This design was run with modified .lib files in place of the original ASAP7 PDK's. Gate delays, capacitances and power were changed (see the excerpt below), so these are not the results of the original ASAP7. The PDK's .lef, .gds and wire RC files are unchanged.

### src/rtl/seq_det_pkg.sv
// Shared types and helpers for the runtime-programmable serial pattern detector.
// Latency: n/a (declarations only).
// Backpressure: n/a.
package seq_det_pkg;

    localparam int DEF_MAX_LEN = 8;
    localparam int DEF_CNT_W   = 16;

    typedef enum logic {
        DISARMED = 1'b0,
        ARMED    = 1'b1
    } seq_det_state_t;

    // Wide enough for any legal length (up to 32) so (1<<len) never overflows.
    function automatic logic [63:0] len_to_mask(input logic [7:0] len);
        return (64'd1 << len) - 64'd1;
    endfunction

endpackage

### src/rtl/seq_det_match.sv
// Masked comparator: raw match of the newest len window bits against the pattern.
// Latency: purely combinational.
// Backpressure: none; caller qualifies the result with valid/state.
module seq_det_match
    import seq_det_pkg::*;
#(
    parameter int MAX_LEN = DEF_MAX_LEN,
    parameter int LEN_W   = $clog2(MAX_LEN + 1)
) (
    input  logic [MAX_LEN-1:0] window_i,
    input  logic [MAX_LEN-1:0] pattern_i,
    input  logic [LEN_W-1:0]   len_i,
    input  logic [LEN_W-1:0]   fill_i,
    output logic               raw_match_o
);

    logic [63:0]  mask;
    logic [63:0]  window_ext;
    logic [63:0]  pattern_ext;
    logic [LEN_W:0] have_bits;
    logic [LEN_W:0] need_bits;
    logic         enough;

    always_comb begin
        mask        = len_to_mask(8'(len_i));
        window_ext  = 64'(window_i);
        pattern_ext = 64'(pattern_i);
        // fill history bits plus the bit on x must cover the whole pattern
        have_bits   = {1'b0, fill_i} + (LEN_W + 1)'(1);
        need_bits   = {1'b0, len_i};
        enough      = (len_i != '0) && (have_bits >= need_bits);
        raw_match_o = enough && ((window_ext & mask) == (pattern_ext & mask));
    end

endmodule

### src/rtl/seq_detector_param.sv
// Programmable serial bit-pattern detector, Mealy y; optional counter via SEQ_DET_MATCH_CNT_EN.
// Latency: y in the same cycle as the final bit; armed/cfg_err one cycle after cfg_load.
// Backpressure: none; x is consumed whenever x_valid is high, cfg_load takes priority.
module seq_detector_param
    import seq_det_pkg::*;
#(
    parameter int MAX_LEN = DEF_MAX_LEN,
    parameter int LEN_W   = $clog2(MAX_LEN + 1),
    parameter int CNT_W   = DEF_CNT_W
) (
    input  logic               clk,
    input  logic               reset_n,
    input  logic               x,
    input  logic               x_valid,
    input  logic               cfg_load,
    input  logic [MAX_LEN-1:0] cfg_pattern,
    input  logic [LEN_W-1:0]   cfg_len,
    input  logic               cfg_overlap,
    output logic               y,
    output logic               armed,
    output logic               cfg_err
`ifdef SEQ_DET_MATCH_CNT_EN
    ,
    output logic [CNT_W-1:0]   match_count
`endif
);

    localparam logic [LEN_W-1:0] FILL_MAX = LEN_W'(MAX_LEN - 1);
    localparam logic [LEN_W-1:0] LEN_MAX  = LEN_W'(MAX_LEN);

    seq_det_state_t     state_q, state_d;
    logic [MAX_LEN-2:0] hist_q, hist_d;
    logic [LEN_W-1:0]   fill_q, fill_d;
    logic [MAX_LEN-1:0] pat_q, pat_d;
    logic [LEN_W-1:0]   len_q, len_d;
    logic               ovl_q, ovl_d;
    logic               cfg_err_q, cfg_err_d;

    logic [MAX_LEN-1:0] window;
    logic               raw_match;
    logic               cfg_legal;

    assign window    = {hist_q, x};
    assign cfg_legal = (cfg_len != '0) && (cfg_len <= LEN_MAX);

    seq_det_match #(
        .MAX_LEN (MAX_LEN),
        .LEN_W   (LEN_W)
    ) u_match (
        .window_i    (window),
        .pattern_i   (pat_q),
        .len_i       (len_q),
        .fill_i      (fill_q),
        .raw_match_o (raw_match)
    );

    assign y       = (state_q == ARMED) && x_valid && !cfg_load && raw_match;
    assign armed   = (state_q == ARMED);
    assign cfg_err = cfg_err_q;

    always_comb begin
        state_d   = state_q;
        hist_d    = hist_q;
        fill_d    = fill_q;
        pat_d     = pat_q;
        len_d     = len_q;
        ovl_d     = ovl_q;
        cfg_err_d = 1'b0;
        if (cfg_load) begin
            // Any load, legal or not, restarts the history; the bit on x is dropped.
            hist_d    = '0;
            fill_d    = '0;
            cfg_err_d = !cfg_legal;
            if (cfg_legal) begin
                state_d = ARMED;
                pat_d   = cfg_pattern;
                len_d   = cfg_len;
                ovl_d   = cfg_overlap;
            end else begin
                state_d = DISARMED;
            end
        end else if ((state_q == ARMED) && x_valid) begin
            hist_d = window[MAX_LEN-2:0];
            if (y && !ovl_q) begin
                fill_d = '0;
            end else if (fill_q != FILL_MAX) begin
                fill_d = fill_q + LEN_W'(1);
            end
        end
    end

    always_ff @(posedge clk or negedge reset_n) begin
        if (!reset_n) begin
            state_q   <= DISARMED;
            hist_q    <= '0;
            fill_q    <= '0;
            pat_q     <= '0;
            len_q     <= '0;
            ovl_q     <= 1'b0;
            cfg_err_q <= 1'b0;
        end else begin
            state_q   <= state_d;
            hist_q    <= hist_d;
            fill_q    <= fill_d;
            pat_q     <= pat_d;
            len_q     <= len_d;
            ovl_q     <= ovl_d;
            cfg_err_q <= cfg_err_d;
        end
    end

`ifdef SEQ_DET_MATCH_CNT_EN
    logic [CNT_W-1:0] cnt_q, cnt_d;

    always_comb begin
        cnt_d = cnt_q;
        if (cfg_load) begin
            cnt_d = '0;
        end else if (y && (cnt_q != {CNT_W{1'b1}})) begin
            cnt_d = cnt_q + CNT_W'(1);
        end
    end

    always_ff @(posedge clk or negedge reset_n) begin
        if (!reset_n) begin
            cnt_q <= '0;
        end else begin
            cnt_q <= cnt_d;
        end
    end

    assign match_count = cnt_q;
`endif

endmodule

### config.mk
export PLATFORM = asap7
export DESIGN_NAME = seq_detector_param
export DESIGN_NICKNAME = d
export VERILOG_FILES = /design/src/rtl/seq_det_pkg.sv /design/src/rtl/seq_det_match.sv /design/src/rtl/seq_detector_param.sv
export SDC_FILE = /design/constraint.sdc
export NUM_CORES = 1
export LEC_CHECK = 0
export BUFFER_PORTS_ARGS = -buffer_cell BUFx4_ASAP7_75t_R
export CORE_MARGIN = 1
export CORE_UTILIZATION = 40
export CORNER = TC
export CTS_CLUSTER_SIZE = 8
export DETAILED_ROUTE_END_ITERATION = 10
export SLEW_MARGIN = 30
export SYNTH_ARGS = -nofsm -noshare
export SYNTH_HDL_FRONTEND = slang
export SYNTH_SLANG_ARGS = --single-unit
export TC_NLDM_LIB_FILES = /design/modified/asap7sc7p5t_AO_RVT_TT_nldm_211120.lib /design/modified/asap7sc7p5t_INVBUF_RVT_TT_nldm_220122.lib /design/modified/asap7sc7p5t_OA_RVT_TT_nldm_211120.lib /design/modified/asap7sc7p5t_SIMPLE_RVT_TT_nldm_211120.lib /design/modified/asap7sc7p5t_SEQ_RVT_TT_nldm_220123.lib
### constraint.sdc
# times in ps, capacitances in fF
create_clock -name clk -period 495 [get_ports clk]
set_clock_uncertainty 5 [all_clocks]
set_input_delay 99 -clock clk [delete_from_list [all_inputs] [get_ports clk]]
set_output_delay 99 -clock clk [all_outputs]
set_load 1 [all_outputs]
### asap7_excerpts/config.mk
# From asap7/config.mk (excerpt)
# A value set with ?= is a default, which the design's own settings replace.
export DONT_USE_CELLS          = *x1p*_ASAP7* *xp*_ASAP7*
export DONT_USE_CELLS          += SDF* ICG*
export IO_PLACER_H             ?= M4
export IO_PLACER_V             ?= M5
export MIN_ROUTING_LAYER       ?= M2
export MIN_CLK_ROUTING_LAYER   ?= M4
export MAX_ROUTING_LAYER       ?= M7
### asap7_excerpts/tech.lef
# From asap7/lef/asap7_tech_1x_201209.lef (excerpt)
LAYER M1
  TYPE ROUTING ;
  DIRECTION VERTICAL ;
  PITCH 0.036 ;
  WIDTH 0.018 ;
END M1
LAYER M2
  TYPE ROUTING ;
  DIRECTION HORIZONTAL ;
  WIDTH 0.018 ;
  PITCH 0.045 0.036 ;
END M2
LAYER M3
  TYPE ROUTING ;
  DIRECTION VERTICAL ;
  PITCH 0.036 ;
  WIDTH 0.018 ;
END M3
LAYER M4
  TYPE ROUTING ;
  DIRECTION HORIZONTAL ;
  PITCH 0.048 ;
  WIDTH 0.024 ;
END M4
LAYER M5
  TYPE ROUTING ;
  DIRECTION VERTICAL ;
  PITCH 0.048 ;
  WIDTH 0.024 ;
END M5
LAYER M6
  TYPE ROUTING ;
  DIRECTION HORIZONTAL ;
  PITCH 0.064 ;
  WIDTH 0.032 ;
END M6
LAYER M7
  TYPE ROUTING ;
  DIRECTION VERTICAL ;
  PITCH 0.064 ;
  WIDTH 0.032 ;
  TYPE ROUTING ;
  DIRECTION VERTICAL ;
END M7
# From asap7/lef/asap7sc7p5t_28_R_1x_220121a.lef (excerpt)
SITE asap7sc7p5t
  CLASS CORE ;
  SIZE 0.054 BY 0.270 ;
END asap7sc7p5t
### asap7_excerpts/setRC.tcl
# From asap7/setRC.tcl (excerpt)
# Resistance in kohm and capacitance in fF, per um of wire. Final timing uses extracted values instead.
set_layer_rc -layer M2 -resistance 4.62311E-02 -capacitance 1.84542E-01
set_layer_rc -layer M3 -resistance 3.63251E-02 -capacitance 1.53955E-01
set_layer_rc -layer M4 -resistance 2.03083E-02 -capacitance 1.89434E-01
set_layer_rc -layer M5 -resistance 1.93005E-02 -capacitance 1.71593E-01
set_layer_rc -layer M6 -resistance 1.18619E-02 -capacitance 1.76146E-01
set_layer_rc -layer M7 -resistance 1.25311E-02 -capacitance 1.47030E-01
set_wire_rc -signal -resistance 3.23151E-02 -capacitance 1.73323E-01
set_wire_rc -clock -resistance 5.13971E-02 -capacitance 1.44549E-01
### asap7_excerpts/modified/cells.lib
/* modified .lib (not the original values) */
/* Excerpt of the modified library that the flow read. It holds, for a selection of cell families,
   the type with the most instances after synthesis of run 1. Some cells of the worst setup path
   after synthesis of run 1 are included. Delay tables are given for some arcs of that path, cut to
   the rows and columns near its slews and loads. Where several tables fit an arc's edges, the
   slowest sets its delay; tables that set no delay on this path are left out. Further tables are
   examples, with their first few index points only. Units and nominal conditions, the same in each
   file, are given once. Other cells, attributes and tables are omitted. */
/* /design/modified/asap7sc7p5t_AO_RVT_TT_nldm_211120.lib (modified) */
library (asap7sc7p5t_AO_RVT_TT_nldm_211120) {
  delay_model : table_lookup;
  capacitive_load_unit (1,ff);
  leakage_power_unit : "1pW";
  time_unit : "1ps";
  voltage_unit : "1V";
  nom_voltage : 0.7;
  lu_table_template (delay_template_7x7_x1) {
    variable_1 : input_net_transition;
    variable_2 : total_output_net_capacitance;
  }
  power_lut_template (power_template_7x7_x1) {
    variable_1 : input_transition_time;
    variable_2 : total_output_net_capacitance;
  }
  cell (AO211x2_ASAP7_75t_R) {
    area : 0.23328;
    pin (Y) {
      direction : output;
      function : "(A1 * A2) + (B) + (C)";
      timing () {
        related_pin : "B";
        timing_sense : positive_unate;
        timing_type : combinational;
        when : "(A1 * !A2 * !C)";
        cell_fall (delay_template_7x7_x1) {
          index_1 ("5, 10, 20");
          index_2 ("1.44, 2.88, 5.76");
          values ( \
            "20.3484, 23.3184, 28.2488", \
            "21.4515, 24.4323, 29.3644", \
            "23.5992, 26.571, 31.5085" \
          );
        }
      }
    }
    pin (A1) {
      direction : input;
      capacitance : 0.877512;
      rise_capacitance : 0.863033;
      fall_capacitance : 0.877512;
    }
    pin (A2) {
      direction : input;
      capacitance : 0.826818;
      rise_capacitance : 0.819449;
      fall_capacitance : 0.826818;
    }
    pin (B) {
      direction : input;
      capacitance : 0.79553;
      rise_capacitance : 0.782243;
      fall_capacitance : 0.79553;
    }
    pin (C) {
      direction : input;
      capacitance : 0.834073;
      rise_capacitance : 0.834073;
      fall_capacitance : 0.832305;
    }
  }
  cell (AO21x1_ASAP7_75t_R) {
    area : 0.08748;
    leakage_power () {
      value : 84.9331;
    }
    pin (Y) {
      direction : output;
      function : "(A1 * A2) + (B)";
      internal_power () {
        related_pin : "B";
        when : "(!A1 * !A2)";
        rise_power (power_template_7x7_x1) {
          index_1 ("5, 10, 20");
          index_2 ("0.72, 1.44");
          values ( \
            "0.0808576, 0.0841008", \
            "0.0775296, 0.0805896", \
            "0.0742688, 0.0768478" \
          );
        }
      }
    }
    pin (A1) {
      direction : input;
      capacitance : 0.539344;
      rise_capacitance : 0.539344;
      fall_capacitance : 0.531055;
    }
    pin (A2) {
      direction : input;
      capacitance : 0.552919;
      rise_capacitance : 0.552919;
      fall_capacitance : 0.552522;
    }
    pin (B) {
      direction : input;
      capacitance : 0.553615;
      rise_capacitance : 0.547575;
      fall_capacitance : 0.553615;
    }
  }
  cell (AOI21x1_ASAP7_75t_R) {
    area : 0.11664;
    pin (Y) {
      direction : output;
      function : "(!A1 * !B) + (!A2 * !B)";
      timing () {
        related_pin : "B";
        timing_sense : negative_unate;
        timing_type : combinational;
        when : "(A1 * !A2)";
        cell_rise (delay_template_7x7_x1) {
          index_1 ("5, 10");
          index_2 ("0.36, 0.72, 1.44");
          values ( \
            "7.56971, 8.83745, 11.3259", \
            "8.86204, 10.1085, 12.6422" \
          );
        }
      }
    }
    pin (A1) {
      direction : input;
      capacitance : 1.07914;
      rise_capacitance : 1.06587;
      fall_capacitance : 1.07914;
    }
    pin (A2) {
      direction : input;
      capacitance : 0.93439;
      rise_capacitance : 0.93439;
      fall_capacitance : 0.933591;
    }
    pin (B) {
      direction : input;
      capacitance : 1.10034;
      rise_capacitance : 1.10034;
      fall_capacitance : 1.09843;
    }
  }
}
/* /design/modified/asap7sc7p5t_INVBUF_RVT_TT_nldm_220122.lib (modified) */
library (asap7sc7p5t_INVBUF_RVT_TT_nldm_211120) {
  lu_table_template (delay_template_7x7_x1) {
    variable_1 : input_net_transition;
    variable_2 : total_output_net_capacitance;
  }
  cell (BUFx2_ASAP7_75t_R) {
    area : 0.0729;
    leakage_power () {
      value : 102.319;
    }
    pin (Y) {
      direction : output;
      function : "A";
      timing () {
        related_pin : "A";
        timing_sense : positive_unate;
        timing_type : combinational;
        cell_rise (delay_template_7x7_x1) {
          index_1 ("5, 10");
          index_2 ("1.44, 2.88, 5.76");
          values ( \
            "10.4549, 12.5018, 16.1903", \
            "11.5523, 13.5562, 17.3123" \
          );
        }
      }
    }
    pin (A) {
      direction : input;
      capacitance : 0.518251;
      rise_capacitance : 0.518251;
      fall_capacitance : 0.518203;
    }
  }
  cell (INVx1_ASAP7_75t_R) {
    area : 0.04374;
    leakage_power () {
      value : 39.9039;
    }
    pin (Y) {
      direction : output;
      function : "!A";
      timing () {
        related_pin : "A";
        timing_sense : negative_unate;
        timing_type : combinational;
        cell_rise (delay_template_7x7_x1) {
          index_1 ("5, 10, 20");
          index_2 ("0.72, 1.44");
          values ( \
            "3.3845, 4.82221", \
            "4.26269, 5.69179", \
            "5.68067, 7.48161" \
          );
        }
      }
    }
    pin (A) {
      direction : input;
      capacitance : 0.650924;
      rise_capacitance : 0.650924;
      fall_capacitance : 0.650629;
    }
  }
}
/* /design/modified/asap7sc7p5t_OA_RVT_TT_nldm_211120.lib (modified) */
library (asap7sc7p5t_OA_RVT_TT_nldm_211120) {
  lu_table_template (delay_template_7x7_x1) {
    variable_1 : input_net_transition;
    variable_2 : total_output_net_capacitance;
  }
  power_lut_template (power_template_7x7_x1) {
    variable_1 : input_transition_time;
    variable_2 : total_output_net_capacitance;
  }
  cell (OAI22x1_ASAP7_75t_R) {
    area : 0.1458;
    leakage_power () {
      value : 133.717;
    }
    pin (Y) {
      direction : output;
      function : "(!A1 * !A2) + (!B1 * !B2)";
      timing () {
        related_pin : "A1";
        timing_sense : negative_unate;
        timing_type : combinational;
        cell_rise (delay_template_7x7_x1) {
          index_1 ("5, 10");
          index_2 ("0.72, 1.44, 2.88");
          values ( \
            "7.22687, 9.29572, 13.3352", \
            "8.09872, 10.1737, 14.2462" \
          );
        }
      }
      internal_power () {
        related_pin : "B2";
        when : "(!A1 * A2 * !B1)";
        rise_power (power_template_7x7_x1) {
          index_1 ("5, 10, 20");
          index_2 ("0.72, 1.44");
          values ( \
            "0.271845, 0.272438", \
            "0.267541, 0.267645", \
            "0.263916, 0.265349" \
          );
        }
      }
    }
    pin (A1) {
      direction : input;
      capacitance : 1.09168;
      rise_capacitance : 1.0753;
      fall_capacitance : 1.09168;
    }
    pin (A2) {
      direction : input;
      capacitance : 1.23236;
      rise_capacitance : 1.23236;
      fall_capacitance : 1.23042;
    }
    pin (B1) {
      direction : input;
      capacitance : 0.998323;
      rise_capacitance : 0.99661;
      fall_capacitance : 0.998323;
    }
    pin (B2) {
      direction : input;
      capacitance : 1.14423;
      rise_capacitance : 1.14423;
      fall_capacitance : 1.12843;
    }
  }
}
/* /design/modified/asap7sc7p5t_SIMPLE_RVT_TT_nldm_211120.lib (modified) */
library (asap7sc7p5t_SIMPLE_RVT_TT_nldm_211120) {
  lu_table_template (delay_template_7x7_x1) {
    variable_1 : input_net_transition;
    variable_2 : total_output_net_capacitance;
  }
  cell (AND3x1_ASAP7_75t_R) {
    area : 0.08748;
    leakage_power () {
      value : 68.5168;
    }
    pin (Y) {
      direction : output;
      function : "(A * B * C)";
      timing () {
        related_pin : "A";
        timing_sense : positive_unate;
        timing_type : combinational;
        cell_rise (delay_template_7x7_x1) {
          index_1 ("5, 10, 20");
          index_2 ("0.72, 1.44, 2.88");
          values ( \
            "13.1419, 15.4114, 19.2925", \
            "13.9194, 16.2172, 20.0538", \
            "15.6391, 17.8708, 21.7452" \
          );
        }
      }
    }
    pin (A) {
      direction : input;
      capacitance : 0.701808;
      rise_capacitance : 0.701031;
      fall_capacitance : 0.701808;
    }
    pin (B) {
      direction : input;
      capacitance : 0.658088;
      rise_capacitance : 0.658088;
      fall_capacitance : 0.64391;
    }
    pin (C) {
      direction : input;
      capacitance : 0.657225;
      rise_capacitance : 0.657225;
      fall_capacitance : 0.64174;
    }
  }
  cell (NAND2x1_ASAP7_75t_R) {
    area : 0.08748;
    leakage_power () {
      value : 47.4425;
    }
    pin (Y) {
      direction : output;
      function : "(!A) + (!B)";
      timing () {
        related_pin : "A";
        timing_sense : negative_unate;
        timing_type : combinational;
        cell_rise (delay_template_7x7_x1) {
          index_1 ("5, 10, 20");
          index_2 ("0.72, 1.44");
          values ( \
            "5.70741, 7.33772", \
            "6.65088, 8.3347", \
            "8.66289, 10.315" \
          );
        }
      }
    }
    pin (A) {
      direction : input;
      capacitance : 1.15851;
      rise_capacitance : 1.15851;
      fall_capacitance : 1.11615;
    }
    pin (B) {
      direction : input;
      capacitance : 1.15869;
      rise_capacitance : 1.15695;
      fall_capacitance : 1.15869;
    }
  }
  cell (NOR2x1_ASAP7_75t_R) {
    area : 0.08748;
    leakage_power () {
      value : 52.5202;
    }
    pin (Y) {
      direction : output;
      function : "(!A * !B)";
      timing () {
        related_pin : "A";
        timing_sense : negative_unate;
        timing_type : combinational;
        cell_rise (delay_template_7x7_x1) {
          index_1 ("5, 10, 20");
          index_2 ("0.72, 1.44");
          values ( \
            "8.73638, 11.3774", \
            "10.1517, 12.8136", \
            "12.3989, 15.3609" \
          );
        }
      }
    }
    pin (A) {
      direction : input;
      capacitance : 1.24169;
      rise_capacitance : 1.19504;
      fall_capacitance : 1.24169;
    }
    pin (B) {
      direction : input;
      capacitance : 1.2613;
      rise_capacitance : 1.2613;
      fall_capacitance : 1.25824;
    }
  }
  cell (OR3x1_ASAP7_75t_R) {
    area : 0.08748;
    leakage_power () {
      value : 91.8714;
    }
    pin (Y) {
      direction : output;
      function : "(A) + (B) + (C)";
      timing () {
        related_pin : "B";
        timing_sense : positive_unate;
        timing_type : combinational;
        cell_fall (delay_template_7x7_x1) {
          index_1 ("5, 10, 20");
          index_2 ("0.72, 1.44");
          values ( \
            "16.1838, 18.3072", \
            "16.8567, 18.9722", \
            "18.27, 20.3864" \
          );
        }
      }
    }
    pin (A) {
      direction : input;
      capacitance : 0.561934;
      rise_capacitance : 0.561934;
      fall_capacitance : 0.559941;
    }
    pin (B) {
      direction : input;
      capacitance : 0.525409;
      rise_capacitance : 0.514656;
      fall_capacitance : 0.525409;
    }
    pin (C) {
      direction : input;
      capacitance : 0.525681;
      rise_capacitance : 0.513924;
      fall_capacitance : 0.525681;
    }
  }
  cell (OR4x1_ASAP7_75t_R) {
    area : 0.10206;
    pin (Y) {
      direction : output;
      function : "(A) + (B) + (C) + (D)";
      timing () {
        related_pin : "D";
        timing_sense : positive_unate;
        timing_type : combinational;
        cell_fall (delay_template_7x7_x1) {
          index_1 ("5, 10");
          index_2 ("0.72, 1.44");
          values ( \
            "21.6377, 24.0394", \
            "22.2339, 24.6283" \
          );
        }
      }
    }
    pin (A) {
      direction : input;
      capacitance : 0.566366;
      rise_capacitance : 0.566366;
      fall_capacitance : 0.562873;
    }
    pin (B) {
      direction : input;
      capacitance : 0.524262;
      rise_capacitance : 0.51402;
      fall_capacitance : 0.524262;
    }
    pin (C) {
      direction : input;
      capacitance : 0.520388;
      rise_capacitance : 0.510178;
      fall_capacitance : 0.520388;
    }
    pin (D) {
      direction : input;
      capacitance : 0.53887;
      rise_capacitance : 0.527052;
      fall_capacitance : 0.53887;
    }
  }
  cell (TIEHIx1_ASAP7_75t_R) {
    area : 0.04374;
    leakage_power () {
      value : 0.832991;
    }
    pin (H) {
      direction : output;
      function : "1";
    }
  }
  cell (XNOR2x1_ASAP7_75t_R) {
    area : 0.17496;
    pin (Y) {
      direction : output;
      function : "(A * B) + (!A * !B)";
      timing () {
        related_pin : "B";
        timing_sense : positive_unate;
        timing_type : combinational;
        when : "A";
        cell_fall (delay_template_7x7_x1) {
          index_1 ("5, 10, 20");
          index_2 ("0.72, 1.44");
          values ( \
            "10.9309, 12.4743", \
            "12.0809, 13.606", \
            "14.2985, 15.826" \
          );
        }
      }
    }
    pin (A) {
      direction : input;
      capacitance : 1.50436;
      rise_capacitance : 1.4715;
      fall_capacitance : 1.50436;
    }
    pin (B) {
      direction : input;
      capacitance : 1.50119;
      rise_capacitance : 1.49039;
      fall_capacitance : 1.50119;
    }
  }
  cell (XNOR2x2_ASAP7_75t_R) {
    area : 0.16038;
    leakage_power () {
      value : 196.326;
    }
    pin (Y) {
      direction : output;
      function : "(A * B) + (!A * !B)";
    }
    pin (A) {
      direction : input;
      capacitance : 0.962928;
      rise_capacitance : 0.958709;
      fall_capacitance : 0.962928;
    }
    pin (B) {
      direction : input;
      capacitance : 0.930945;
      rise_capacitance : 0.930945;
      fall_capacitance : 0.827412;
    }
  }
}
/* /design/modified/asap7sc7p5t_SEQ_RVT_TT_nldm_220123.lib (modified) */
library (asap7sc7p5t_SEQ_RVT_TT_nldm_220123) {
  lu_table_template (delay_template_7x7) {
    variable_1 : input_net_transition;
    variable_2 : total_output_net_capacitance;
  }
  power_lut_template (passive_power_template_7x1) {
    variable_1 : input_transition_time;
  }
  cell (DFFASRHQNx1_ASAP7_75t_R) {
    area : 0.37908;
    leakage_power () {
      value : 178.904;
    }
    pin (QN) {
      direction : output;
      function : "IQN";
      timing () {
        related_pin : "CLK";
        timing_sense : non_unate;
        timing_type : rising_edge;
        cell_rise (delay_template_7x7) {
          index_1 ("5, 10");
          index_2 ("0.72, 1.44");
          values ( \
            "26.1559, 28.801", \
            "27.0355, 29.6798" \
          );
        }
      }
    }
    pin (CLK) {
      direction : input;
      capacitance : 0.41198;
      rise_capacitance : 0.41198;
      fall_capacitance : 0.410375;
      internal_power () {
        when : "(!D * !RESETN * !SETN * !QN)";
        rise_power (passive_power_template_7x1) {
          index_1 ("5, 10");
          values ( \
            "0.232302, 0.229774" \
          );
        }
      }
    }
    pin (D) {
      direction : input;
      capacitance : 0.499894;
      rise_capacitance : 0.499894;
      fall_capacitance : 0.497292;
    }
    pin (RESETN) {
      direction : input;
      capacitance : 0.658413;
      rise_capacitance : 0.658413;
      fall_capacitance : 0.656218;
    }
    pin (SETN) {
      direction : input;
      capacitance : 0.960711;
      rise_capacitance : 0.958744;
      fall_capacitance : 0.960711;
    }
    ff (IQN,IQNN) {
      clear : "!SETN";
      clocked_on : "CLK";
      next_state : "!D";
      preset : "!RESETN";
    }
  }
}
(results with the modified .lib)
Yosys cells after proc, flatten, opt, wreduce, memory -nomap -nowiden --
Cells that the tools add are included.
Operators by class: shifts and indexed selects 1, add/subtract/negate cells 3, multiplexer cells 8, reduce and logical (&&, ||, !) cells 16, bitwise logic cells 2, $lt $le $gt $ge 2, equality and inequality tests 2
Operators with widths (number):
- 8-bit by 64-bit bitwise AND with 64-bit output | 2
- 64-bit == test | 1
- 1-bit by 4-bit << shifter with 64-bit output, first input constant | 1
- 64-bit by 1-bit subtractor with 64-bit output, second input constant | 1
- 4-bit 2-to-1 mux | 4
- 7-bit 2-to-1 mux | 2
- 4-bit nonzero test | 2
- 1-bit logical AND | 7
- 4-bit by 1-bit adder with 5-bit output, second input constant | 1
- 5-bit by 4-bit >= comparator with 1-bit output | 1
- 4-bit by 1-bit adder with 4-bit output, second input constant | 1
- 4-bit <= comparator, second input constant | 1
- 4-bit by 3-bit != test with 1-bit output, second input constant | 1
- 2-bit AND reduction | 2
- 1-bit zero test | 3
- 3-bit nonzero test | 1
- 1-bit 2-to-1 mux | 2
- 2-bit nonzero test | 1
Storage, ports and cells: output and inout bits 3, register bits 26, word-level logic and storage cells 41

Longest topological paths before layout --
Gate-level depths: netlist of run 1.
depth after elaboration 10, depth in mapped cells 7

Cells and area by module --
From an unflattened synthesis of run 1, not the netlist that was laid out.
Second synthesis, totals: cell total of the unflattened synthesis 163, area, all modules 22.351 um^2
By module, submodules not included:
- seq_detector_param | cells an instance 126, sequential area each 9.856 um^2, area each 18.517 um^2, times used 1
- seq_det_match | cells an instance 37, sequential area each 0.000 um^2, area each 3.835 um^2, times used 1

Least setup slack after synthesis of run 1 --
Ideal clock, no wire load.
path type in2out, from input x, to output y, cell stages on the path 5, setup slack 210.5 ps, buffers on the path 0, arrival 180.5 ps, data required time 391.0 ps, path through XNOR2x1 -> OR4x1 -> AO211x2 -> OR3x1 -> AOI21x1
Between the ends: word-level cells in the longest chain between the ends 4
RTL lines:
- start, declared | RTL line seq_detector_param.sv:13 | input logic x,
- 8-bit by 64-bit bitwise AND with 64-bit output | RTL line seq_det_match.sv:32 | raw_match_o = enough && ((window_ext & mask) == (pattern_ext & mask));
- 64-bit == test | RTL line seq_det_match.sv:32
- 1-bit logical AND | RTL line seq_det_match.sv:32
- 1-bit logical AND | RTL line seq_detector_param.sv:57 | assign y = (state_q == ARMED) && x_valid && !cfg_load && raw_match;
- end, declared | RTL line seq_detector_param.sv:19 | output logic y,
No other way between the ends.

Final worst setup path of run 1 --
Same ends and word-level chain as after synthesis.

Cells and area after synthesis of run 1, for the excerpt's cell types --
Cells by type:
- DFFASRHQNx1 | number 26, area of all instances 9.856 um^2
- AO21x1 | number 16, area of all instances 1.400 um^2
- INVx1 | number 15, area of all instances 0.656 um^2
- NOR2x1 | number 11, area of all instances 0.962 um^2
- OAI22x1 | number 9, area of all instances 1.312 um^2
- AND3x1 | number 8, area of all instances 0.700 um^2
- XNOR2x2 | number 7, area of all instances 1.123 um^2
- OR3x1 | number 6, area of all instances 0.525 um^2
- BUFx2 | number 5, area of all instances 0.364 um^2
- AO211x2 | number 1, area of all instances 0.233 um^2
- XNOR2x1 | number 1, area of all instances 0.175 um^2
- AOI21x1 | number 1, area of all instances 0.117 um^2
- OR4x1 | number 1, area of all instances 0.102 um^2
- NAND2x1 | number 1, area of all instances 0.087 um^2
- TIEHIx1 | number 1, area of all instances 0.044 um^2
- other types (14) | number 39, area of all instances 4.432 um^2
- total | number 148, area of all instances 22.089 um^2

Cell delays on the worst setup path before layout of run 1 --
Ideal clock, no wire load.
Start of the path: path type in2out, arrival at the input port 99.0 ps
Arc by arc:
- XNOR2x1 | pins B -> Y, transitions fall -> fall, input slew 0.0 ps, load capacitance 0.54 fF, arc delay 9.4 ps
- OR4x1 | pins D -> Y, transitions fall -> fall, input slew 6.9 ps, load capacitance 0.80 fF, arc delay 22.1 ps
- AO211x2 | pins B -> Y, transitions fall -> fall, input slew 8.6 ps, load capacitance 1.53 fF, arc delay 21.3 ps
- OR3x1 | pins B -> Y, transitions fall -> fall, input slew 9.5 ps, load capacitance 1.10 fF, arc delay 17.9 ps
- AOI21x1 | pins B -> Y, transitions fall -> rise, input slew 8.6 ps, load capacitance 1.00 fF, arc delay 10.7 ps
At the end point: arrival 180.5 ps, data required time 391.0 ps, setup slack 210.5 ps

(results with the modified .lib)
==> results of run 1 <==
how the worst max path moves through the flow:
stage | from | end | slack [ps] | cells past startpoint
finish | x | y | 178 | 7
global route | x | y | 175 | 7
detailed placement | x | y | 179 | 7
CTS | x | y | 178 | 7
floorplan | x | y | 211 | 5
global placement | x | y | 179 | 7
logic make-up after synthesis:
| logic type | count (synthesis) | share of synthesized area |
|---|---|---|
| AOI/OAI and AO/OA | 50 | 0.2568 |
| and+or+nand+nor | 38 | 0.1591 |
| DFF | 26 | 0.4462 |
| buffers and inverters | 24 | 0.06997 |
| xor gates and xnor gates | 9 | 0.06601 |
| other | 1 | 0.001980 |
synth_stat cells, types with 3 or more instances:
cell type                count
OA211x2_ASAP7_75t_R          5
INVx1_ASAP7_75t_R           15
OR3x1_ASAP7_75t_R            6
NOR2x1_ASAP7_75t_R          11
OAI21x1_ASAP7_75t_R          4
OAI22x1_ASAP7_75t_R          9
DFFASRHQNx1_ASAP7_75t_R     26
XNOR2x2_ASAP7_75t_R          7
AND2x2_ASAP7_75t_R           6
BUFx2_ASAP7_75t_R            5
AO21x2_ASAP7_75t_R           3
AO21x1_ASAP7_75t_R          16
AND3x1_ASAP7_75t_R           8
OA21x2_ASAP7_75t_R           8
per-stage QoR:
step	hold slack, ps	worst slack, ps	utilization	instance area [µm²]
3_5_place_dp	25.90	178.6	0.4804	25.91
2_1_floorplan	24.60	210.5	-	23.18
5_1_grt	26.36	174.7	0.4858	26.20
3_3_place_gp	25.86	178.7	0.4804	25.91
4_1_cts	25.25	178.4	0.4858	26.20
6_report	25.45	178.0	0.4858	26.20
registers in the layout, summed over array words and instances, names as in the netlist:
name and flops:
armed 1, hist_q 7, pat_q 8, cfg_err 1, ovl_q 1, len_q 4, fill_q 4
power groups by stage:
stage / Sequential (mW) / Clock (mW) / Combinational (mW)
finish: 0.0548 / 0.0255 / 0.0426
detailed placement: 0.0560 / 0 / 0.0424
floorplan: 0.0520 / 0 / 0.0398
CTS: 0.0549 / 0.0261 / 0.0426
global placement: 0.0559 / 0 / 0.0419
global route: 0.0555 / 0.0275 / 0.0445
worst max-delay path: cells and delay by family:
family	cells	cell delay (ps)
AO/OA/AOI/OAI	2	31
XOR/XNOR	1	12
buffers and inverters	2	29
AND/OR/NAND/NOR	2	41
routing by layer:
| metal | up-vias | GRT usage |
|---|---|---|
| M7 | - | 0 |
| M6 | 0 | 0 |
| M5 | 0 | 0.01899 |
| M4 | 13 | 0.01537 |
| M3 | 72 | 0.1191 |
| M2 | 832 | 0.1237 |
| M1 | 561 | - |
final cells by class:
type | count | share of cell area
clock buffers | 3 | 0.008347
clock inverters | 1 | 0.002782
inverters | 15 | 0.02504
multi-input cells | 97 | 0.4062
flip-flops and latches | 26 | 0.3762
well taps | 54 | 0.06010
tie cells | 26 | 0.04341
repair buffers | 20 | 0.07791
==> flow_summary_export.csv, run 1 <==
group,metric,value,unit
power_and_ir_drop,p_seq_frac,0.446,
cells_and_area,finish.net_count,207,
routing,via_per_inst,6.107,
routing,route.antenna.remaining_nets,0,
clocking,tritoncts,"built",
clocking,clock-sinks,26,
power_and_ir_drop,switching_share,0.3977,
yosys,synth-seq-cells,26,
critical_path,worst-setup-path-type,"primary input to output port",
routing,top_layer_used,"M5",
routing,route.detailed.drc,0,
clocking,cts_made_buffers,3,
critical_path,critical_path.cell_chain,"BUFx4, XNOR2x1, OR4x1, AO211x2, OR3x1, AOI21x1, BUFx4",
worst_hold_path,min_path_type,"flip-flop to flip-flop",
clocking,cts_buffer_depth,2,
yosys,post_synth_num_cell_types,29,
timing,min_period_over_period,0.6405,
routing,drt_iter0_markers,28,
global_route,wire_length_of_the_first_global_routing_pass,653,µm
global_route,grt_start_max_net_pins,27,
critical_path,critical_path.startpoint_type,"primary input",
cells_and_area,final_layout_size_suffix_gt1_frac,0.3085,
die,dieHeight,9.431,µm
die,initial_utilization,0.4096,
cells_and_area,post_route_non_filler_standard_cell_count,242,
power_and_ir_drop,power.density_cell_area,4686,nW/µm²
timing,final.setup.tns,0,ps
yosys,synth_flop_cell,"DFFASRHQNx1_ASAP7_75t_R",
routing,detailroute.via_count,1478,
yosys,synth_cells,148,
cells_and_area,most-common-layout-cells,"26 x DFFASRHQNx1_ASAP7_75t_R, 26 x TIEHIx1_ASAP7_75t_R, 20 x BUFx4_ASAP7_75t_R",
critical_path,rr_endpoint,"fill_q[2]",
die,rows,27,
clocking,postCtsSetupBuffers,0,
place,detailed_place_hpwl,297.5,µm
power_and_ir_drop,power.net_switching,0.04883,mW
cells_and_area,antennaDiodeCount,0,
power_and_ir_drop,irDropWorstVdd,1.163,mV
critical_path,timing.rr.start,"fill_q[2]",
place,gpl.final_weighted_congestion,0.4980,
timing,setup_violations,0,
yosys,synthesized_area_per_cell,0.1493,µm²
die,coreArea,53.93,µm²
job,max_cap_violations,0,
critical_path,crit_arrival,213,ps
yosys,synth_area_leaders,"DFFASRHQNx1_ASAP7_75t_R 45%, AO21x1_ASAP7_75t_R 6.3%, OAI22x1_ASAP7_75t_R 5.9%",
timing,final-hold-violation-count,0,
critical_path,critical_path.slowest_cell,"OR4x1_ASAP7_75t_R",
place,placed_cells_incl_taps,238,
critical_path,timing.critical_path.to_type,"output port",
cells_and_area,nFillCells,292,
global_route,groute.usage.overall,0.05727,
yosys,post-synth-top-area-fraction,0.4462,
yosys,synth_sequential_area_ratio,0.4462,
place,count_of_input_and_output_buffers,20,
yosys,asyncSetResetFlopFracSynth,1.000,
clocking,clkSlewWorstSetupHoldPaths,27,ps
die,design.die.area,88.94,µm²
run_status,outcome,"finished clean",
clocking,cts_root_buf,"BUFx2_ASAP7_75t_R",
routing,finalWirelength,395,µm
critical_path,crit_path_frequent_cell,"BUFx4_ASAP7_75t_R",
timing,unrepaired_setup_endpoints_after_global_routing,"no",
timing,final_max_slew_viol_count,0,
power_and_ir_drop,internal_power,0.07394,mW
timing,final_min_period,317.0,ps
yosys,yosys_warnings,1,
routing,detailedRoute.firstPassIterationCount,2,
power_and_ir_drop,power_leakage,11.38,nW
worst_hold_path,capture_endpoint_of_the_worst_hold_path,"hist_q[6]",
die,io_pins,21,
timing,max-slew-margin-rel,0.7300,
power_and_ir_drop,power.clock.fraction,0.207,
yosys,synth_top_area_cell,"DFFASRHQNx1_ASAP7_75t_R",
critical_path,timing.critical_path.fanout_max,3,
clocking,post_cts.resized_instances,0,
cells_and_area,area_delta_synth_final,18.61,%
critical_path,worst-endpoint-required,391,ps
routing,route.m3.wl,198,µm
timing,worst-slew-pin-transition,86.40,ps
global_route,grt_pass1_vias,1437,
global_route,globalRoute.totalOverflow,0,
worst_hold_path,timing.hold.worst.start,"hist_q[6]",
timing,maxClockFrequency,3154,MHz
routing,drt-wirelength-per-cell,1.632,µm
clocking,htreeDepth,1,
power_and_ir_drop,finalPower,0.1228,mW
critical_path,worst-r2r-cell-count,6,
clocking,ctsHoldBuffers,0,
clocking,clk-insertion-delay-late,30,ps
yosys,syn_area,22.09,µm²
die,die_width,9.431,µm
cells_and_area,ff_latch_area,9.856,µm²
critical_path,reg2reg_slack,304,ps
power_and_ir_drop,power.share.combinational,0.347,
cells_and_area,multi_input_gate_area,10.64,µm²
critical_path,worst_path_largest_cell_delay,23,ps
routing,wl_m2,159,µm
worst_hold_path,hold-path-cell-count,1,
routing,m4_wl_post_dr,22,µm
Power figures use the tool's default switching activity.
==> run 2, diff against run 1 <==
Clock period 495 ps to 327 ps, I/O delays scaled along.
(results with the modified .lib)
==> flow_summary_export.csv, run 2 (same netlist as run 1, synthesis figures left out) <==
group,metric,value,unit
worst_hold_path,min_path_type,"flip-flop to flip-flop",
clocking,post_cts.resized_instances,0,
critical_path,startpoint,"x",
routing,detailroute.via_count,1469,
global_route,globalRoute.totalOverflow,0,
die,die_width,9.431,µm
critical_path,critical_path.slowest_cell,"OR4x1_ASAP7_75t_R",
timing,holdWs,25.19,ps
die,initial_utilization,0.4096,
timing,final_max_slew_viol_count,0,
routing,route.detailed.drc,0,
die,dieHeight,9.431,µm
timing,final-hold-violation-count,0,
power_and_ir_drop,power.clock.fraction,0.210,
routing,route.antenna.remaining_nets,0,
clocking,clock-sinks,26,
global_route,groute.usage.overall,0.05685,
cells_and_area,finish.net_count,207,
routing,via_per_inst,6.070,
die,io_pins,21,
place,count_of_input_and_output_buffers,20,
routing,drt-wirelength-per-cell,1.607,µm
place,placed_cells_incl_taps,238,
worst_hold_path,timing.hold.worst.start,"hist_q[6]",
critical_path,critical_path.cell_chain,"BUFx4, XNOR2x1, OR4x1, AO211x2, OR3x1, AOI21x1, BUFx4",
critical_path,critical_path.startpoint_type,"primary input",
global_route,m4_track_utilization_from_global_routing,0.01584,
power_and_ir_drop,power.share.combinational,0.344,
critical_path,crit_arrival,179,ps
power_and_ir_drop,internal_power,0.1119,mW
routing,route.m3.wl,198,µm
timing,min_period_over_period,0.7621,
power_and_ir_drop,p_seq_frac,0.446,
timing,unrepaired_setup_endpoints_after_global_routing,"no",
routing,m4_wl_post_dr,20,µm
global_route,globalRoute.busiestLayer,"M2",
clocking,tritoncts,"built",
die,coreArea,53.93,µm²
timing,maxClockFrequency,4013,MHz
critical_path,timing.rr.start,"fill_q[2]",
clocking,cts_root_buf,"BUFx2_ASAP7_75t_R",
timing,worst-slew-pin-transition,86.40,ps
routing,drt_iter0_markers,13,
global_route,grt_start_max_net_pins,27,
clocking,clkSlewWorstSetupHoldPaths,27,ps
die,rows,27,
clocking,postCtsSetupBuffers,0,
cells_and_area,antennaDiodeCount,0,
power_and_ir_drop,irDropWorstVdd,1.620,mV
routing,finalWirelength,389,µm
cells_and_area,post_route_non_filler_standard_cell_count,242,
place,detailed_place_hpwl,300.9,µm
critical_path,critical-path-top-delay-family,"simple AND/OR/NAND/NOR gates",
critical_path,worst-endpoint-required,257,ps
cells_and_area,finish.instance_area,26.20,µm²
timing,final_min_period,249.2,ps
clocking,htreeDepth,1,
cells_and_area,reg_top3,"pat_q: 8 flops, hist_q: 7 flops",
clocking,cts_made_buffers,3,
critical_path,worst_path_largest_cell_delay,23,ps
critical_path,timing.critical_path.fanout_max,3,
power_and_ir_drop,power.net_switching,0.07434,mW
cells_and_area,most-common-layout-cells,"26 x DFFASRHQNx1_ASAP7_75t_R, 26 x TIEHIx1_ASAP7_75t_R, 20 x BUFx4_ASAP7_75t_R",
clocking,cts_buffer_depth,2,
clocking,clk-insertion-delay-late,31,ps
run_status,outcome,"finished clean",
power_and_ir_drop,power_leakage,11.38,nW
place,postPlaceCellArea,25.91,µm²
global_route,grt_use_m3,0.1180,
global_route,grt_pass1_vias,1451,
global_route,groute.layer.m2.usage,0.1228,
global_route,wire_length_of_the_first_global_routing_pass,649,µm
power_and_ir_drop,power.density_cell_area,7109,nW/µm²
critical_path,path_buf_inv,2,
critical_path,crit_path_frequent_cell,"BUFx4_ASAP7_75t_R",
die,design.die.area,88.94,µm²
cells_and_area,flip_flop_count_of_the_largest_register_all_copies_and_words_added,8,
routing,wl_m2,158,µm
clocking,ctsHoldBuffers,0,
cells_and_area,final_layout_size_suffix_gt1_frac,0.3085,
timing,setup_violations,0,
timing,final.setup.tns,0,ps
power_and_ir_drop,switching_share,0.3991,
critical_path,timing.critical_path.to_type,"output port",
critical_path,worst-setup-path-type,"primary input to output port",
job,max_cap_violations,0,
cells_and_area,top_register,"pat_q",
routing,detailedRoute.firstPassIterationCount,2,
timing,max-slew-margin-rel,0.7300,
place,gpl.final_weighted_congestion,0.4997,
cells_and_area,area_delta_synth_final,18.61,%
run 2: cell type report:
| class | count | area (µm²) |
|---|---|---|
| Sequential cell | 26 | 9.856 |
| Fill cell | 286 | 27.73 |
| Tie cell | 26 | 1.137 |
| Clock inverter | 1 | 0.07290 |
| Clock buffer | 3 | 0.2187 |
| Tap cell | 54 | 1.575 |
| Inverter | 15 | 0.6561 |
| Multi-Input combinational cell | 97 | 10.64 |
| Timing Repair Buffer | 20 | 2.041 |
run 2: worst register-to-register path, stage delays in order (launching register included):
cell                     delay (ps)
DFFASRHQNx1_ASAP7_75t_R          45
OA211x2_ASAP7_75t_R              26
NOR3x1_ASAP7_75t_R               11
AO221x1_ASAP7_75t_R              33
AO21x2_ASAP7_75t_R               27
OA211x2_ASAP7_75t_R              23
AO21x2_ASAP7_75t_R               21
run 2: through the flow:
step	util	setup WS (ps)	total power, mW
3_5_place_dp	0.4804	77.53	0.1492
5_1_grt	0.4858	74.78	0.1927
4_1_cts	0.4858	77.34	0.1874
6_report	0.4858	77.79	0.1863
2_1_floorplan	-	109.7	0.1388
3_3_place_gp	0.4804	77.80	0.1481
run 2: path summary, 6_finish.rpt:
path / end / slack, ps / cells after the start
max in group asynchronous: len_q[1] / 268 / 1
worst max register to register: fill_q[0] / 136 / 6
min in group asynchronous: fill_q[1] / 36 / 1
worst min register to register: hist_q[6] / 25 / 1
worst max-delay path: y / 78 / 7
worst min-delay path: hist_q[6] / 25 / 1
run 2: routing by layer:
metal,vias up,part of all wire
M7,-,0
M6,0,0
M5,0,0.031
M4,15,0.051
M3,64,0.51
M2,828,0.41
M1,562,-
run 2: power by group through the flow:
stage / registers [mW] / clock network (mW) / logic [mW]
after floorplan: 0.0786 / 0 / 0.0602
after global placement: 0.0847 / 0 / 0.0635
after detailed placement: 0.0849 / 0 / 0.0643
after CTS: 0.0831 / 0.0397 / 0.0645
after global routing: 0.0838 / 0.0414 / 0.0675
final: 0.0831 / 0.0390 / 0.0641
==> run 3, diff against run 2 <==
Settings changed: ABC_AREA from default to 1.
Clock period 327 ps to 255 ps, I/O delays scaled along.
(results with the modified .lib)
==> flow_summary_export.csv, run 3 <==
group,metric,value,unit
power_and_ir_drop,p_seq_frac,0.378,
critical_path,worst-endpoint-required,199,ps
critical_path,critical_path.slowest_cell,"DFFASRHQNx1_ASAP7_75t_R",
timing,final_max_slew_viol_count,0,
timing,max-slew-margin-rel,0.7011,
clocking,ctsHoldBuffers,0,
power_and_ir_drop,power.density_cell_area,9589,nW/µm²
power_and_ir_drop,power.clock.fraction,0.170,
cells_and_area,ff_latch_area,9.856,µm²
routing,route.detailed.drc,0,
clocking,clock-sinks,26,
die,initial_utilization,0.4164,
yosys,synth_area_leaders,"DFFASRHQNx1_ASAP7_75t_R 38%, NAND2x1_ASAP7_75t_R 9.7%, NAND3x1_ASAP7_75t_R 8.0%",
timing,setup_violations,0,
die,die_width,10.07,µm
critical_path,timing.critical_path.to_type,"output port",
yosys,syn_area,26.05,µm²
global_route,groute.usage.overall,0.05436,
routing,drt-wirelength-per-cell,1.389,µm
global_route,wire_length_of_the_first_global_routing_pass,687,µm
timing,final.setup.tns,0,ps
die,io_pins,21,
routing,route.antenna.remaining_nets,0,
die,coreArea,62.58,µm²
clocking,cts_made_buffers,3,
cells_and_area,layout_commonest_cell,"INVx1_ASAP7_75t_R",
routing,detailroute.via_count,1570,
critical_path,crit_arrival,180,ps
critical_path,critical_path.cell_chain,"INVx8, NAND2x2, XOR2x1, NAND2x1, NAND2x1, NAND2x1, NAND3x2, NAND3x1, INVx1, BUFx4",
cells_and_area,flip_flop_count_of_the_largest_register_all_copies_and_words_added,8,
critical_path,worst_path_largest_cell_delay,53,ps
cells_and_area,most-common-layout-cells,"33 x INVx1_ASAP7_75t_R, 29 x NAND2x1_ASAP7_75t_R, 26 x DFFASRHQNx1_ASAP7_75t_R, 26 x TIEHIx1_ASAP7_75t_R, 20 x BUFx4_ASAP7_75t_R",
cells_and_area,post_route_non_filler_standard_cell_count,288,
clocking,cts_buffer_depth,2,
routing,via_per_inst,5.451,
clocking,clkSlewWorstSetupHoldPaths,28,ps
power_and_ir_drop,finalPower,0.2937,mW
timing,final_critical_path_setup_slack,19.29,ps
cells_and_area,area_delta_synth_final,17.57,%
clocking,htreeDepth,1,
critical_path,worst-setup-path-type,"flip-flop to output port",
timing,unrepaired_setup_endpoints_after_global_routing,"no",
die,dieHeight,10.07,µm
cells_and_area,utilization,0.4895,
critical_path,critical_path.startpoint_type,"flip-flop",
yosys,asyncSetResetFlopFracSynth,1.000,
cells_and_area,antennaDiodeCount,0,
cells_and_area,finish.net_count,249,
power_and_ir_drop,internal_power,0.1575,mW
yosys,synth_cells,185,
yosys,synth_sequential_area_ratio,0.3783,
place,gpl.final_weighted_congestion,0.5180,
cells_and_area,finish.instance_area,30.63,µm²
clocking,clk-insertion-delay-late,31,ps
worst_hold_path,min_path_type,"primary input to asynchronous set/reset pin",
timing,final-hold-violation-count,0,
job,max_cap_violations,0,
yosys,synth_top_area_cell,"DFFASRHQNx1_ASAP7_75t_R",
global_route,globalRoute.totalOverflow,0,
clocking,cts_root_buf,"BUFx2_ASAP7_75t_R",
place,place_ws,49.70,ps
die,rows,29,
timing,final_min_period,235.7,ps
clocking,post_cts.resized_instances,0,
place,placed_cells_incl_taps,284,
routing,finalWirelength,400,µm
cells_and_area,nFillCells,352,
yosys,synth_flop_cell,"DFFASRHQNx1_ASAP7_75t_R",
die,design.die.area,101.4,µm²
timing,maxClockFrequency,4242,MHz
yosys,synth-seq-cells,26,
yosys,yosysMostFrequentCell,"INVx1_ASAP7_75t_R",
place,detailed_place_hpwl,317.8,µm
routing,detailedRoute.firstPassIterationCount,2,
power_and_ir_drop,irDropWorstVdd,2.663,mV
timing,holdWs,20.85,ps
critical_path,timing.critical_path.fanout_max,5,
power_and_ir_drop,switching_share,0.4636,
critical_path,crit_path_frequent_cell,"NAND2x1_ASAP7_75t_R",
cells_and_area,top_register,"pat_q",
yosys,synthesized_area_per_cell,0.1408,µm²
cells_and_area,final_layout_size_suffix_gt1_frac,0.2522,
yosys,post-synth-top-area-fraction,0.3783,
timing,min_period_over_period,0.9244,
timing,worst-slew-pin-transition,95.64,ps
power_and_ir_drop,power.share.combinational,0.452,
clocking,postCtsSetupBuffers,0,
yosys,yosys_warnings,1,
power_and_ir_drop,power.net_switching,0.1362,mW
power_and_ir_drop,power_leakage,12.86,nW
global_route,grt_pass1_vias,1543,
yosys,synth_common_cells,"33 x INVx1_ASAP7_75t_R, 29 x NAND2x1_ASAP7_75t_R, 26 x DFFASRHQNx1_ASAP7_75t_R",
cells_and_area,multi_input_gate_area,13.63,µm²
clocking,tritoncts,"built",
global_route,grt_start_max_net_pins,27,
place,count_of_input_and_output_buffers,20,
run_status,outcome,"finished clean",
cells_and_area,reg_top3,"pat_q: 8 flops, hist_q: 7 flops",
yosys,post_synth_num_cell_types,27,
routing,drt_iter0_markers,24,
place,postPlaceCellArea,30.34,µm²
run 3: changes by cell type in the layout (fill, tap and decap cells not counted), sizes merged, moves of 8 or more:
cell,before,now
NAND3,0,17
INV,16,40
AND3,8,0
XOR2,1,10
OA21,8,0
NAND2,1,36
run 3: logic make-up after synthesis:
logic type,count (synthesis),share of synthesized area
and+or+nand+nor,73,0.3296
buffers and inverters,43,0.09681
AOI/OAI and AO/OA,31,0.1242
DFF,26,0.3783
xor gates and xnor gates,11,0.06939
other,1,0.001679
run 3: critical path: cells and delay by family, from the launching register on:
kind | cells | cell delay (ps)
DFF | 1 | 53
and+or+nand+nor | 6 | 49
buffers and inverters | 3 | 26
xor gates and xnor gates | 1 | 18
run 3: layer usage:
metal | vias to the layer above | wire (µm) | global-route usage | share of wire
M1 | 626 | - | - | -
M2 | 871 | 160 | 0.1186 | 0.40
M3 | 56 | 198 | 0.1091 | 0.50
M4 | 17 | 23 | 0.01460 | 0.058
M5 | 0 | 17 | 0.02282 | 0.043
M6 | 0 | 0 | 0 | 0
M7 | - | 0 | 0 | 0
run 3: path summary, 6_finish.rpt:
path | startpoint | endpoint | slack, ps | cells after the start
min in group clk | fill_q[3] | fill_q[3] | 24 | 1
setup / recovery | fill_q[1] | y | 19 | 10
setup reg to reg | fill_q[1] | fill_q[2] | 67 | 12
hold / removal | reset_n | pat_q[7] | 21 | 1
max in group asynchronous | reset_n | ovl_q | 210 | 1
hold reg to reg | fill_q[3] | fill_q[3] | 24 | 1
run 3: area by class of cell:
cell class	instances	area share
multi-input combinational	115	0.4450
tap	58	0.05521
tie	26	0.03713
clock inverter	1	0.002380
inverter	39	0.06473
sequential	26	0.3218
timing repair buffer	20	0.06663
clock buffer	3	0.007139
run 3: power by group through the flow:
stage                     clock [mW]  combinational, mW  sequential (mW)
after detailed placement           0              0.134            0.114
after CTS                     0.0518              0.134            0.111
after floorplan                    0              0.124            0.109
after global placement             0              0.133            0.114
after global routing          0.0548              0.141            0.112
final                         0.0500              0.133            0.111
